$ cat src/rtl/fir_seq_pkg.sv
// Shared types and helpers for the FIR MAC sequencer and its tap counter.
package fir_seq_pkg;

  typedef enum logic [2:0] {
    IDLE,
    MAC,
    DRAIN,
    LOAD,
    DONE
  } state_t;

  // Deepest coefficient/operand read pipeline the sequencer can gate.
  localparam int LAT_MAX = 4;

  // Compare against TAPS-1 rather than relying on a power-of-two rollover,
  // so odd tap counts terminate correctly.
  function automatic logic tap_is_last(input int count, input int taps);
    return count == (taps - 1);
  endfunction

endpackage

$ cat src/rtl/fir_tap_counter.sv
// Tap index counter: counts 0..TAPS-1 while enabled, wraps to 0 after the last tap.
module fir_tap_counter
  import fir_seq_pkg::*;
#(
  parameter int TAPS   = 64,
  parameter int ADDR_W = 6
) (
  input  logic              clk,
  input  logic              rst,
  input  logic              clr,
  input  logic              en,
  output logic [ADDR_W-1:0] count,
  output logic              tc
);

  assign tc = tap_is_last(int'(count), TAPS);

  always_ff @(posedge clk) begin
    if (rst || clr) begin
      count <= '0;
    end else if (en) begin
      count <= tc ? '0 : count + ADDR_W'(1);
    end
  end

endmodule

$ cat src/rtl/fir_mac_sequencer.sv
// Control FSM for a single-MAC FIR datapath: accept, tap sweep, drain, load, hold.
// Optional macro FIR_SEQ_BACK2BACK_EN lets a new sample be accepted in the result handshake cycle.
module fir_mac_sequencer
  import fir_seq_pkg::*;
#(
  parameter int TAPS   = 64,
  parameter int ADDR_W = 6,
  parameter int LAT    = 1
) (
  input  logic              clk,
  input  logic              rst,
  input  logic              in_valid,
  output logic              in_ready,
  output logic              out_valid,
  input  logic              out_ready,
  output logic              smp_wr_en,
  output logic              acc_clr,
  output logic              acc_en,
  output logic [ADDR_W-1:0] coef_addr,
  output logic              out_ld,
  output logic              busy,
  output state_t            state_dbg
);

  // Handshakes: a transfer happens in a cycle where valid && ready are both
  // high at the rising edge; valid, once raised, is held until that transfer.

  localparam int LAT_EFF = (LAT > LAT_MAX) ? LAT_MAX : LAT;

  state_t            state;
  state_t            state_nx;
  logic [ADDR_W-1:0] tap_cnt;
  logic              tap_tc;
  logic              accept;
  logic              mac_flag;
  logic              acc_en_raw;
  logic              pipe_drained;
  logic              in_ready_c;
  logic              out_valid_c;
  logic              out_ld_c;

  assign mac_flag = (state == MAC);

  fir_tap_counter #(
    .TAPS  (TAPS),
    .ADDR_W(ADDR_W)
  ) u_tap_counter (
    .clk  (clk),
    .rst  (rst),
    .clr  (accept),
    .en   (mac_flag),
    .count(tap_cnt),
    .tc   (tap_tc)
  );

  // The MAC flag travels alongside the operand read so acc_en lines up with
  // the operands reaching the multiplier.
  if (LAT_EFF == 0) begin : g_no_lat
    assign acc_en_raw   = mac_flag;
    assign pipe_drained = 1'b1;
  end else begin : g_lat
    localparam logic [LAT_EFF-1:0] LAST_ONLY = LAT_EFF'(1 << (LAT_EFF - 1));
    logic [LAT_EFF-1:0] mac_pipe;

    always_ff @(posedge clk) begin
      if (rst) begin
        mac_pipe <= '0;
      end else begin
        mac_pipe <= LAT_EFF'({mac_pipe, mac_flag});
      end
    end

    assign acc_en_raw   = mac_pipe[LAT_EFF-1];
    // Only the final stage still carries a tap: this is the last accumulate.
    assign pipe_drained = (mac_pipe == LAST_ONLY);
  end

  always_ff @(posedge clk) begin
    if (rst) begin
      state <= IDLE;
    end else begin
      state <= state_nx;
    end
  end

  always_comb begin
    state_nx    = state;
    accept      = 1'b0;
    in_ready_c  = 1'b0;
    out_valid_c = 1'b0;
    out_ld_c    = 1'b0;
    case (state)
      IDLE: begin
        in_ready_c = 1'b1;
        if (in_valid) begin
          accept   = 1'b1;
          state_nx = MAC;
        end
      end
      MAC: begin
        if (tap_tc) begin
          state_nx = (LAT_EFF == 0) ? LOAD : DRAIN;
        end
      end
      DRAIN: begin
        if (pipe_drained) begin
          state_nx = LOAD;
        end
      end
      LOAD: begin
        out_ld_c = 1'b1;
        state_nx = DONE;
      end
      DONE: begin
        out_valid_c = 1'b1;
`ifdef FIR_SEQ_BACK2BACK_EN
        // out_ld of this result already happened, so clearing the
        // accumulator for the next sample in the same cycle is safe.
        in_ready_c = out_ready;
        if (out_ready) begin
          accept   = in_valid;
          state_nx = in_valid ? MAC : IDLE;
        end
`else
        if (out_ready) begin
          state_nx = IDLE;
        end
`endif
      end
      default: state_nx = IDLE;
    endcase
  end

  // Outputs are forced quiet for the whole reset cycle, not just after it.
  assign in_ready  = in_ready_c & ~rst;
  assign out_valid = out_valid_c & ~rst;
  assign out_ld    = out_ld_c & ~rst;
  assign smp_wr_en = accept & ~rst;
  assign acc_clr   = accept & ~rst;
  assign acc_en    = acc_en_raw & ~rst;
  assign busy      = (state != IDLE) & ~rst;
  assign coef_addr = (mac_flag && !rst) ? tap_cnt : '0;
  assign state_dbg = state;

endmodule

$ cat config.mk
export PLATFORM = ihp-sg13g2
export DESIGN_NAME = fir_mac_sequencer
export DESIGN_NICKNAME = d
export VERILOG_FILES = /design/src/rtl/fir_seq_pkg.sv /design/src/rtl/fir_tap_counter.sv /design/src/rtl/fir_mac_sequencer.sv
export SDC_FILE = /design/constraint.sdc
export NUM_CORES = 1
export LEC_CHECK = 0
export ABC_AREA = 0
export BUFFER_PORTS_ARGS = -buffer_cell sg13g2_buf_1
export CAP_MARGIN = 5
export CORE_MARGIN = 24
export CORE_UTILIZATION = 30
export DETAILED_ROUTE_END_ITERATION = 10
export PLACE_DENSITY = 0.5
export SLEW_MARGIN = 5
export SYNTH_ARGS = -nofsm -noshare
export SYNTH_HDL_FRONTEND = slang
export SYNTH_SLANG_ARGS = --single-unit
export TNS_END_PERCENT = 100
$ cat constraint.sdc
create_clock -name clk -period 2.19 [get_ports clk]
set_clock_uncertainty 0.2 [all_clocks]
set_input_delay 0.438 -clock clk [delete_from_list [all_inputs] [get_ports clk]]
set_output_delay 0.438 -clock clk [all_outputs]
set_load 0.1 [all_outputs]
Word level (Yosys, flattened, before mapping). Cells that the tools add are included.

$add $sub $neg: 1. $mul: 0. Div/mod/pow operators: 0. $lt $le $gt $ge: 0. Eq/ne operators: 9. Shifts and indexed selects: 0. Mux-type cells: 12. Bitwise gates (word level): 7. Reductions and logical operators: 6.

Operators by type and width (count): 3-bit case mux with 5 select lines (1); 3-bit two-way mux (4); 6-bit two-way mux (2); 6-bit by 1-bit adder with 6-bit output, second input constant (1); 1-bit bitwise AND (6); 3-bit by 2-bit == test with 1-bit output, second input constant (2); 6-bit by 1-bit == test with 1-bit output, second input constant (1); 2-bit != test, second input constant (3); 1-bit two-way mux (5); 4-bit AND reduction (1); 3-bit by 1-bit == test with 1-bit output, second input constant (1); 3-bit == test, second input constant (1); 3-bit zero test (1); 3-bit nonzero test (1); 2-bit by 1-bit != test with 1-bit output, second input constant (1); 1-bit logical AND (1); 1-bit zero test (1); 1-bit logical OR (1); 1-bit NOT (1).

Bits in registers: 10. Bits in latches: 0. RAM bits: 0. ROM bits: 0. Memories: 0.

Depth between registers and ports, before layout. Gate-level depths: netlist (run 1).

Word-level depth: 3. Depth in mapped cells: 5. Depth with buffers taken out: 3.

Modules after synthesis. A second synthesis (run 1) with hierarchy kept.

Cell total of the unflattened synthesis: 66. Area, all modules: 1056.0 sq um.

Modules (own cells, without submodules): fir_mac_sequencer (instances 1, cells each 36, area an instance 528.0 sq um, sequential area each 196.0 sq um); fir_tap_counter (instances 1, cells each 30, area an instance 528.0 sq um, sequential area each 293.9 sq um).

Worst setup path before layout (run 1). Ideal clock, no wire load.

Path kind: register to output. Start point: register state[1], in the netlist state_dbg[1]. End point: output smp_wr_en. Arrival time: 2.908 ns. Setup slack: -1.356 ns. Stages on the path, launching flop included: 5. Buffers on the path: 2. Path through: dfrbpq_1 buf_8 nor4_1 and2_1 buf_1.

Cells in the longest elaborated chain, start to end: 3.

Ends and longest elaborated chain: from (decl) (line fir_mac_sequencer.sv:30) `state_t state;`; from (signal assigned) (line fir_mac_sequencer.sv:82) `state <= state_nx;`; 3-bit zero test (line fir_mac_sequencer.sv:92) `case (state)`; 1-bit two-way mux (line fir_mac_sequencer.sv:92); 1-bit bitwise AND; to (decl) (line fir_mac_sequencer.sv:16) `output logic smp_wr_en,`.

No other way between the ends.

Final worst setup path (run 1).
Start point: input rst. End point: output busy.

Cells in the longest elaborated chain, start to end: 2.

Ends and longest elaborated chain: from (decl) (line fir_mac_sequencer.sv:11) `input logic rst,`; 1-bit NOT (line fir_mac_sequencer.sv:141) `assign busy = (state != IDLE) & ~rst;`; 1-bit bitwise AND (line fir_mac_sequencer.sv:141); to (decl) (line fir_mac_sequencer.sv:21) `output logic busy,`.

No other way between the ends.

==> out/qor.yml, run 1 <==
outcome: "completed"
groute.usage.overall_pct: 3.19
placed_instance_count: 114
drt-wirelength-per-cell_um: 23.1
startpoint_of_the_worst_slack_reg_to_reg_timing_path: "state_dbg[0]"
clock_latency_ps: 170
fin_total_pwr_w: 0.000381
grt_residual_overflow: 0
cts.path.max_buffers: 2
worst-setup-path-type: "in2out"
post_synth_instance_area_um2: 1240
cp.required_ps: 1550
wire_length_of_the_first_global_routing_pass_um: 4330
finalCritPeriodShare_pct: 80.6
cts_tree: "done"
finish.net_count: 123
h-tree-depth: 1
cts_inserted_buffers: 3
floorplan.die_area_um2: 12600
worstMarginPinSlew_ps: 422
number_of_max_fanout_violations_in_the_final_report: 0
slowest_delay_ps: 200
worst_path_setup_slack_after_routing_ps: 425
drv.max_cap_violation_count: 0
crit_end: "busy"
pre_cts_slack_ps: 407
maximum_achievable_frequency_mhz: 566
r2r.worst_path.cells: 5
post-route-min-period_ps: 1770
clockRootBuffer: "sg13g2_buf_2"
taps: 0
layout.cells.non_filler: 118
place_congestion: 0.489
max-slew-margin-rel_pct: 83.2
vias_in_the_first_global_route: 687
grt_antenna_before_repair: 0
syn_avg_cell_area_um2: 14.5
critical_path.slowest_cell: "sg13g2_buf_2"
worst_setup_path_end_kind: "primary output"
antenna_cells: 0
timing.setup.tns_ps: 0
dominant_combinational_cell_family_by_area_after_synthesis: "simple AND/OR/NAND/NOR gates"
vdd_drop_max_v: 0.00175
fin_area_um2: 1510
post_synth_inst_count: 85
number_of_warnings_issued_by_yosys: 1
estimated_wirelength_of_the_detail_placed_design_um: 2240
yosys_register_bits: 10
fillers: 264
initialDrtViolationCount: 51
power_per_cell_area_nw_per_um2: 252
mostFrequentLayoutCells: "sg13g2_buf_1, sg13g2_a21oi_1, sg13g2_tiehi, sg13g2_buf_2"
critPathLaunchType: "input port"
final-hold-violation-count: 0
holdBufCountCts: 0
dr.pass1.iters: 4
post_dp_cell_area_um2: 1480
die_h_um: 112
ant_nets: 0
muxShareOfSynthArea_pct: 5.87
synthXorXnorAreaFrac_pct: 0
timing.critical_path.fanout_max: 7
synthSimpleGateAreaFrac_pct: 33.6
critical_path_buf_inv_count: 4
io_buffers: 19
layout.cells.most_common: "sg13g2_buf_1"
area_delta_synth_final_pct: 22.5
post-cts-setup-buffers: 0
share_of_post_route_cells_with_drive_strength_above_1_pct: 18.6
boundaryPins: 20
rsz_0062_raised_after_global_routing: "false"
r2r_endpoint: "u_tap_counter.count[5]"
min-delay-path-class: "reg2reg"
clock-sinks: 10
cpLargestDelayFamily: "buffers and inverters"
cts.repair.resized: 0
finalSetupViolations: 0
setup.worst_path.start: "rst"
cp.arrival_ps: 1130
timing.final.max_slew_violations: 0
r2r_setup_slack_ps: 860
worst_setup_hold_path_clk_slew_ps: 60
synthFlopType: "sg13g2_dfrbpq_1"
fp.dieW_um: 112
crit_path_cell_trace: "buf_1 -> buf_1 -> buf_1 -> nor2_1 -> buf_2"
fp-row-count: 16
p_leak_nw: 150
synth_compound_gate_area_share_pct: 12.2
total_detailed_routing_wirelength_um: 2730
grt_max_degree: 9
detail_route.vias_per_cell: 5.35
synth.lib_cells_used.distinct: 24
crit_cells: 5
num_vias: 631
floorplan.initialDensity_pct: 32.0
core_area_um2: 3860
drt_drc: 0
yosysSeqAreaShare_pct: 39.6
cp_common_cell: "sg13g2_buf_1"
synth_stat cells (all sizes together), types with 2 or more instances:
| cell type | n | area [µm²] |
|---|---|---|
| or2 | 5 | 45.4 |
| a21oi | 12 | 109 |
| or3 | 2 | 25.4 |
| nand2b | 6 | 59.9 |
| nand4 | 2 | 21.8 |
| nor2b | 3 | 27.2 |
| buf | 6 | 78.0 |
| nor3 | 7 | 70.8 |
| dfrbpq | 10 | 490 |
| nor4 | 3 | 32.7 |
| nand2 | 2 | 14.5 |
| and2 | 8 | 72.6 |
| nor2 | 5 | 36.3 |
| inv | 4 | 21.8 |
| mux2 | 4 | 72.6 |
| o21ai | 2 | 18.1 |
worst min-delay path by stage:
stage                     from      endpoint  slack [ps]  depth (start not counted)
CTS                 acc_en_raw  state_dbg[0]         130                          2
global placement    acc_en_raw  state_dbg[0]         130                          2
finish              acc_en_raw  state_dbg[0]         130                          2
global route        acc_en_raw  state_dbg[0]         170                          2
detailed placement  acc_en_raw  state_dbg[0]         110                          2
floorplan           acc_en_raw  state_dbg[0]         100                          2
layer usage:
layer / up-vias / share of wire, % / wire length [µm] / global-route usage (%)
Metal4: 0 / 0.55 / 15 / 0
Metal2: 277 / 56 / 1520 / 7.86
Metal3: 4 / 44 / 1200 / 5.22
Metal1: 350 / - / - / -
Metal5: - / 0 / 0 / 0
flip-flops by register name, summed over array words and instances (netlist names):
name	count
acc_en_raw	1
u_tap_counter.count	6
state_dbg	3
worst min-delay path, stage by stage, from the launching register on:
cell,delay (ps)
sg13g2_dfrbpq_1,190
sg13g2_a21oi_1,80
sg13g2_nor4_1,40
cell type report:
class | count | area (µm²) | area share [%]
multi-input combinational | 64 | 651 | 43.0
sequential | 10 | 495 | 32.7
inverter | 4 | 21.8 | 1.44
timing repair buffer | 26 | 238 | 15.7
tie | 10 | 72.6 | 4.80
clock buffer | 4 | 34.5 | 2.28
stage by stage:
step,util (%),hold WS [ps]
after CTS,39.2,134
final,39.2,133
after floorplan,-,95.5
after global routing,39.2,172
after global placement,38.3,128
after detailed placement,38.3,109
kinds of logic (layout without fill, tap and decap cells):
| logic type | after synthesis | count (layout) |
|---|---|---|
| flops | 10 | 10 |
| simple gates | 44 | 44 |
| buf+inv | 10 | 34 |
| other cells | 1 | 10 |
| mux | 4 | 4 |
| compound gates | 16 | 16 |
report_power, final:
part | switching (W) | internal, W
registers | 0.00000191 | 0.000250
logic | 0.0000429 | 0.0000140
clock network | 0.0000402 | 0.0000324
total | 0.0000850 | 0.000296
(Power assumes the default switching activity.)
==> run 2, diff against run 1 <==
==> constraint.sdc (replaced) <==
create_clock -name clk -period 1.64 [get_ports clk]
set_clock_uncertainty 0.2 [all_clocks]
set_input_delay 0.328 -clock clk [delete_from_list [all_inputs] [get_ports clk]]
set_output_delay 0.328 -clock clk [all_outputs]
set_load 0.1 [all_outputs]
==> run 2 against run 1 <==
Effect of this change:
- flip-flop and latch count did not move
- core utilization rose by 4.5 points
- critical endpoint is now acc_clr
- largest power group unchanged
- power rose by 37%
- combinational power rose by 50%
- critical path type is now reg2out
- sequential share of layout area fell by 3.3 points
- register-to-register slack got worse by 540 ps
- via count rose by 1.4%
==> out/qor.yml, run 2 (synthesized netlist as in run 1, its figures left out) <==
largest_register_ff_count: 6
post-route-min-period_ps: 1530
power.net_switching_w: 0.000118
floorplan.initialDensity_pct: 32.0
finalCritPeriodShare_pct: 93.4
number_of_max_fanout_violations_in_the_final_report: 0
vdd_drop_max_v: 0.00221
worst-setup-path-type: "reg2out"
clock-sinks: 10
drt_drc: 0
timing.hold.worst.start: "acc_en_raw"
vias_in_the_first_global_route: 706
estimated_wirelength_of_the_detail_placed_design_um: 2180
critPathLaunchType: "register"
crit_path_cell_trace: "buf_1 -> nor4_2 -> and2_2 -> buf_8"
holdBufCountCts: 0
h-tree-depth: 1
maximum_achievable_frequency_mhz: 653
grt_residual_overflow: 0
cp.required_ps: 1110
finish.net_count: 123
timing.critical_path.fanout_max: 5
dr_wl_metal3_um: 1150
grt_antenna_before_repair: 0
finalSetupViolations: 0
groute.usage.overall_pct: 3.23
cts_tree: "done"
slowest_delay_ps: 210
wire_length_of_the_first_global_routing_pass_um: 4450
metal4_length_um: 29
worst_setup_path_end_kind: "primary output"
post-cts-setup-buffers: 0
regMostFlops: "u_tap_counter.count"
place_congestion: 0.484
worst_hold_path.endpoint: "state_dbg[0]"
share_seq_of_total_power_pct: 64.4
clock_latency_ps: 170
grt_max_degree: 9
r2r_setup_slack_ps: 320
final-hold-violation-count: 0
layout.cells.most_common: "sg13g2_buf_1"
min-delay-path-class: "reg2reg"
share_of_post_route_cells_with_drive_strength_above_1_pct: 25.4
fp-row-count: 16
combinationalPowerShare_pct: 16.3
die_h_um: 112
startpoint_of_the_worst_slack_reg_to_reg_timing_path: "state_dbg[0]"
fp.dieW_um: 112
taps: 0
drt-metal2-wl_um: 1490
dr.pass1.iters: 4
hold-worst-slack_ps: 144
clockRootBuffer: "sg13g2_buf_2"
p_leak_nw: 147
cts.path.max_buffers: 2
timing.final.max_slew_violations: 0
cts.repair.resized: 0
max-slew-margin-rel_pct: 83.3
detail_route.vias_per_cell: 5.42
cp.arrival_ps: 1000
switching_share_pct: 22.7
initialDrtViolationCount: 31
holdPathStages: 2
core_area_um2: 3860
mostFrequentLayoutCells: "sg13g2_buf_1, sg13g2_a21oi_1, sg13g2_buf_8, sg13g2_tiehi, sg13g2_dfrbpq_1"
cellInternalPower_w: 0.000403
outcome: "completed"
worstMarginPinSlew_ps: 418
antenna_cells: 0
total_detailed_routing_wirelength_um: 2670
cts_inserted_buffers: 3
boundaryPins: 20
r2r_endpoint: "u_tap_counter.count[5]"
fin_total_pwr_w: 0.000522
cpLargestDelayFamily: "simple AND/OR/NAND/NOR gates"
ant_nets: 0
floorplan.die_area_um2: 12600
critical_path.slowest_cell: "sg13g2_dfrbpq_2"
critical_path_buf_inv_count: 2
route.top_layer_used: "Metal4"
num_vias: 640
area_delta_synth_final_pct: 36.4
r2r.worst_path.cells: 5
worst_setup_hold_path_clk_slew_ps: 70
clockPowerShare_pct: 19.3
power_per_cell_area_nw_per_um2: 310
rsz_0062_raised_after_global_routing: "false"
io_buffers: 19
drt-wirelength-per-cell_um: 22.6
drv.max_cap_violation_count: 0
## run 2: changes by cell type in the layout (fill, tap and decap cells not counted), moves of 2 or more
cell,change
sg13g2_and2_1,-5
sg13g2_buf_1,-2
sg13g2_buf_4,-4
sg13g2_buf_8,+12
sg13g2_buf_2,-6
sg13g2_and2_2,+5
## run 2: layer usage
metal / vias up / track usage [%]
Metal5: - / 0
Metal3: 6 / 5.04
Metal2: 283 / 8.24
Metal1: 351 / -
Metal4: 0 / 0
## run 2: worst max-delay path by stage
stage,start,to,slack [ps],cells past startpoint
detailed placement,rst,coef_addr[2],190,5
CTS,state_dbg[0],acc_clr,90,4
floorplan,state_dbg[1],smp_wr_en,-660,4
finish,state_dbg[0],acc_clr,110,4
global placement,rst,coef_addr[4],210,5
global route,state_dbg[0],acc_clr,8,4
## run 2: final cells by class
class	instances	area, µm²
Inverter	4	21.8
Sequential cell	10	495
Tie cell	10	72.6
Fill cell	246	2180
Timing Repair Buffer	26	394
Multi-Input combinational cell	64	668
Clock buffer	4	34.5
## run 2: metrics by stage
stage | worst slack [ps] | cells | setup TNS [ps] | area [µm²] | utilization [%]
floorplan | -659 | 94 | -1680 | 1370 | -
global placement | 215 | 114 | 0 | 1650 | 42.8
detailed placement | 192 | 114 | 0 | 1650 | 42.8
CTS | 86.0 | 118 | 0 | 1690 | 43.7
global route | 8.09 | 118 | 0 | 1690 | 43.7
finish | 107 | 118 | 0 | 1690 | 43.7
## run 2: worst reg2reg max path: stages, from the launching register on
cell and delay, ps:
sg13g2_dfrbpq_2 220, sg13g2_buf_1 140, sg13g2_nand2b_2 90, sg13g2_buf_1 150
sg13g2_nor4_1 220, sg13g2_mux2_1 200
## run 2: power groups by stage
stage          registers (W)  clock network [W]  logic (W)
2_1_floorplan       0.000347                  0  0.0000618
3_3_place_gp        0.000343                  0  0.0000847
3_5_place_dp        0.000343                  0  0.0000854
4_1_cts             0.000336           0.000105  0.0000857
5_1_grt             0.000335           0.000117  0.0000922
6_report            0.000336           0.000101  0.0000851
==> run 3, diff against run 2 <==
--- a/config.mk
+++ b/config.mk
@@ -12,6 +12,8 @@
 export CORE_UTILIZATION = 30
 export DETAILED_ROUTE_END_ITERATION = 10
 export PLACE_DENSITY = 0.5
+export RECOVER_POWER = 25
+export SKIP_CTS_REPAIR_TIMING = 1
 export SLEW_MARGIN = 5
 export SYNTH_ARGS = -nofsm -noshare
 export SYNTH_HDL_FRONTEND = slang
==> run 3 against run 2 <==
Effect of this change:
- worst setup slack worse by 4.4 ps
- cell area decreased by 0.11%
- power barely moved
- combinational power about the same
- sequential power about the same
- non-clock buffer count is the same
- clock power hardly changed
==> out/qor.yml, run 3 (synthesized netlist as in run 1, its figures left out) <==
clock-sinks: 10
r2r.worst_path.cells: 5
final-hold-violation-count: 0
post_dp_cell_area_um2: 1650
worst_hold_path.endpoint: "state_dbg[0]"
rsz_0062_raised_after_global_routing: "false"
fin_total_pwr_w: 0.000522
drv.max_cap_violation_count: 0
holdPathStages: 2
vias_in_the_first_global_route: 706
total_detailed_routing_wirelength_um: 2670
floorplan.die_area_um2: 12600
worst-setup-path-type: "reg2out"
detail_route.vias_per_cell: 5.42
startpoint_of_the_worst_slack_reg_to_reg_timing_path: "state_dbg[0]"
taps: 0
grt_antenna_before_repair: 0
antenna_cells: 0
cp.arrival_ps: 1010
largest_register_ff_count: 6
finalSetupViolations: 0
timing.critical_path.fanout_max: 7
drt-metal2-wl_um: 1490
vdd_drop_max_v: 0.00183
die_h_um: 112
fp-row-count: 16
area_delta_synth_final_pct: 36.3
fp.dieW_um: 112
grt_residual_overflow: 0
finalCritPeriodShare_pct: 93.7
h-tree-depth: 1
metal4_length_um: 29
final_core_utilization_pct: 43.6
clock_latency_ps: 170
fin_area_um2: 1680
worst_setup_path_end_kind: "primary output"
cts_tree: "done"
r2r_endpoint: "u_tap_counter.count[5]"
power_per_cell_area_nw_per_um2: 310
cts_inserted_buffers: 3
floorplan.initialDensity_pct: 32.0
cts.path.max_buffers: 2
route.top_layer_used: "Metal4"
r2r_setup_slack_ps: 320
max-slew-margin-rel_pct: 83.3
min-delay-path-class: "reg2reg"
drt_drc: 0
drt-wirelength-per-cell_um: 22.6
number_of_max_fanout_violations_in_the_final_report: 0
wire_length_of_the_first_global_routing_pass_um: 4450
num_vias: 640
groute.usage.overall_pct: 3.23
regMostFlops: "u_tap_counter.count"
worst_setup_hold_path_clk_slew_ps: 70
place_congestion: 0.484
maximum_achievable_frequency_mhz: 651
ant_nets: 0
timing.hold.worst.start: "acc_en_raw"
finish.net_count: 123
hold-worst-slack_ps: 145
timing.final.max_slew_violations: 0
boundaryPins: 20
core_area_um2: 3860
post-route-min-period_ps: 1540
estimated_wirelength_of_the_detail_placed_design_um: 2180
dr.pass1.iters: 4
initialDrtViolationCount: 31
critPathLaunchType: "register"
dr_wl_metal3_um: 1150
share_of_post_route_cells_with_drive_strength_above_1_pct: 24.6
timing.setup.tns_ps: 0
cp.required_ps: 1110
clockRootBuffer: "sg13g2_buf_2"
mostFrequentLayoutCells: "sg13g2_buf_1, sg13g2_a21oi_1, sg13g2_buf_8, sg13g2_tiehi, sg13g2_dfrbpq_1"
outcome: "completed"
worstMarginPinSlew_ps: 418
layout.cells.most_common: "sg13g2_buf_1"
p_leak_nw: 147
io_buffers: 19
grt_max_degree: 9
==> run 3: changes by cell type in the layout (fill, tap and decap cells not counted) <==
cell / delta
sg13g2_dfrbpq_1: +1
sg13g2_dfrbpq_2: -1
==> run 3: power by group <==
group / internal [W] / switching (W)
Combinational: 0.0000269 / 0.0000581
Clock: 0.0000433 / 0.0000571
Sequential: 0.000333 / 0.00000309
Total: 0.000403 / 0.000118
==> run 3: worst max path at each step <==
| stage | start | end | slack, ps | cells after the start |
|---|---|---|---|---|
| floorplan | state_dbg[1] | smp_wr_en | -660 | 4 |
| global placement | rst | coef_addr[4] | 210 | 5 |
| detailed placement | rst | coef_addr[2] | 190 | 5 |
| CTS | state_dbg[0] | acc_clr | 90 | 4 |
| global route | state_dbg[1] | busy | 7 | 4 |
| finish | state_dbg[1] | busy | 100 | 4 |
==> run 3: stage by stage <==
step,std cells,setup slack (ps)
floorplan,94,-659
global placement,114,215
detailed placement,114,192
CTS,118,86.0
global route,118,7.23
finish,118,103
==> run 3: cell type report <==
cell class,count,area [µm²]
tie,10,72.6
inverter,4,21.8
multi-input combinational,64,668
timing repair buffer,26,394
clock buffer,4,34.5
sequential,10,494
fill,247,2180
==> run 3: worst max-delay path, stage by stage, from the launching register on <==
cell and delay (ps):
sg13g2_dfrbpq_1 250, sg13g2_buf_1 160, sg13g2_nor3_2 210, sg13g2_nor2_1 80, sg13g2_buf_4 150
==> run 3: per-layer routing <==
metal / GRT usage [%] / up-vias
Metal5: 0 / -
Metal4: 0 / 0
Metal3: 5.04 / 6
Metal2: 8.24 / 283
Metal1: - / 351
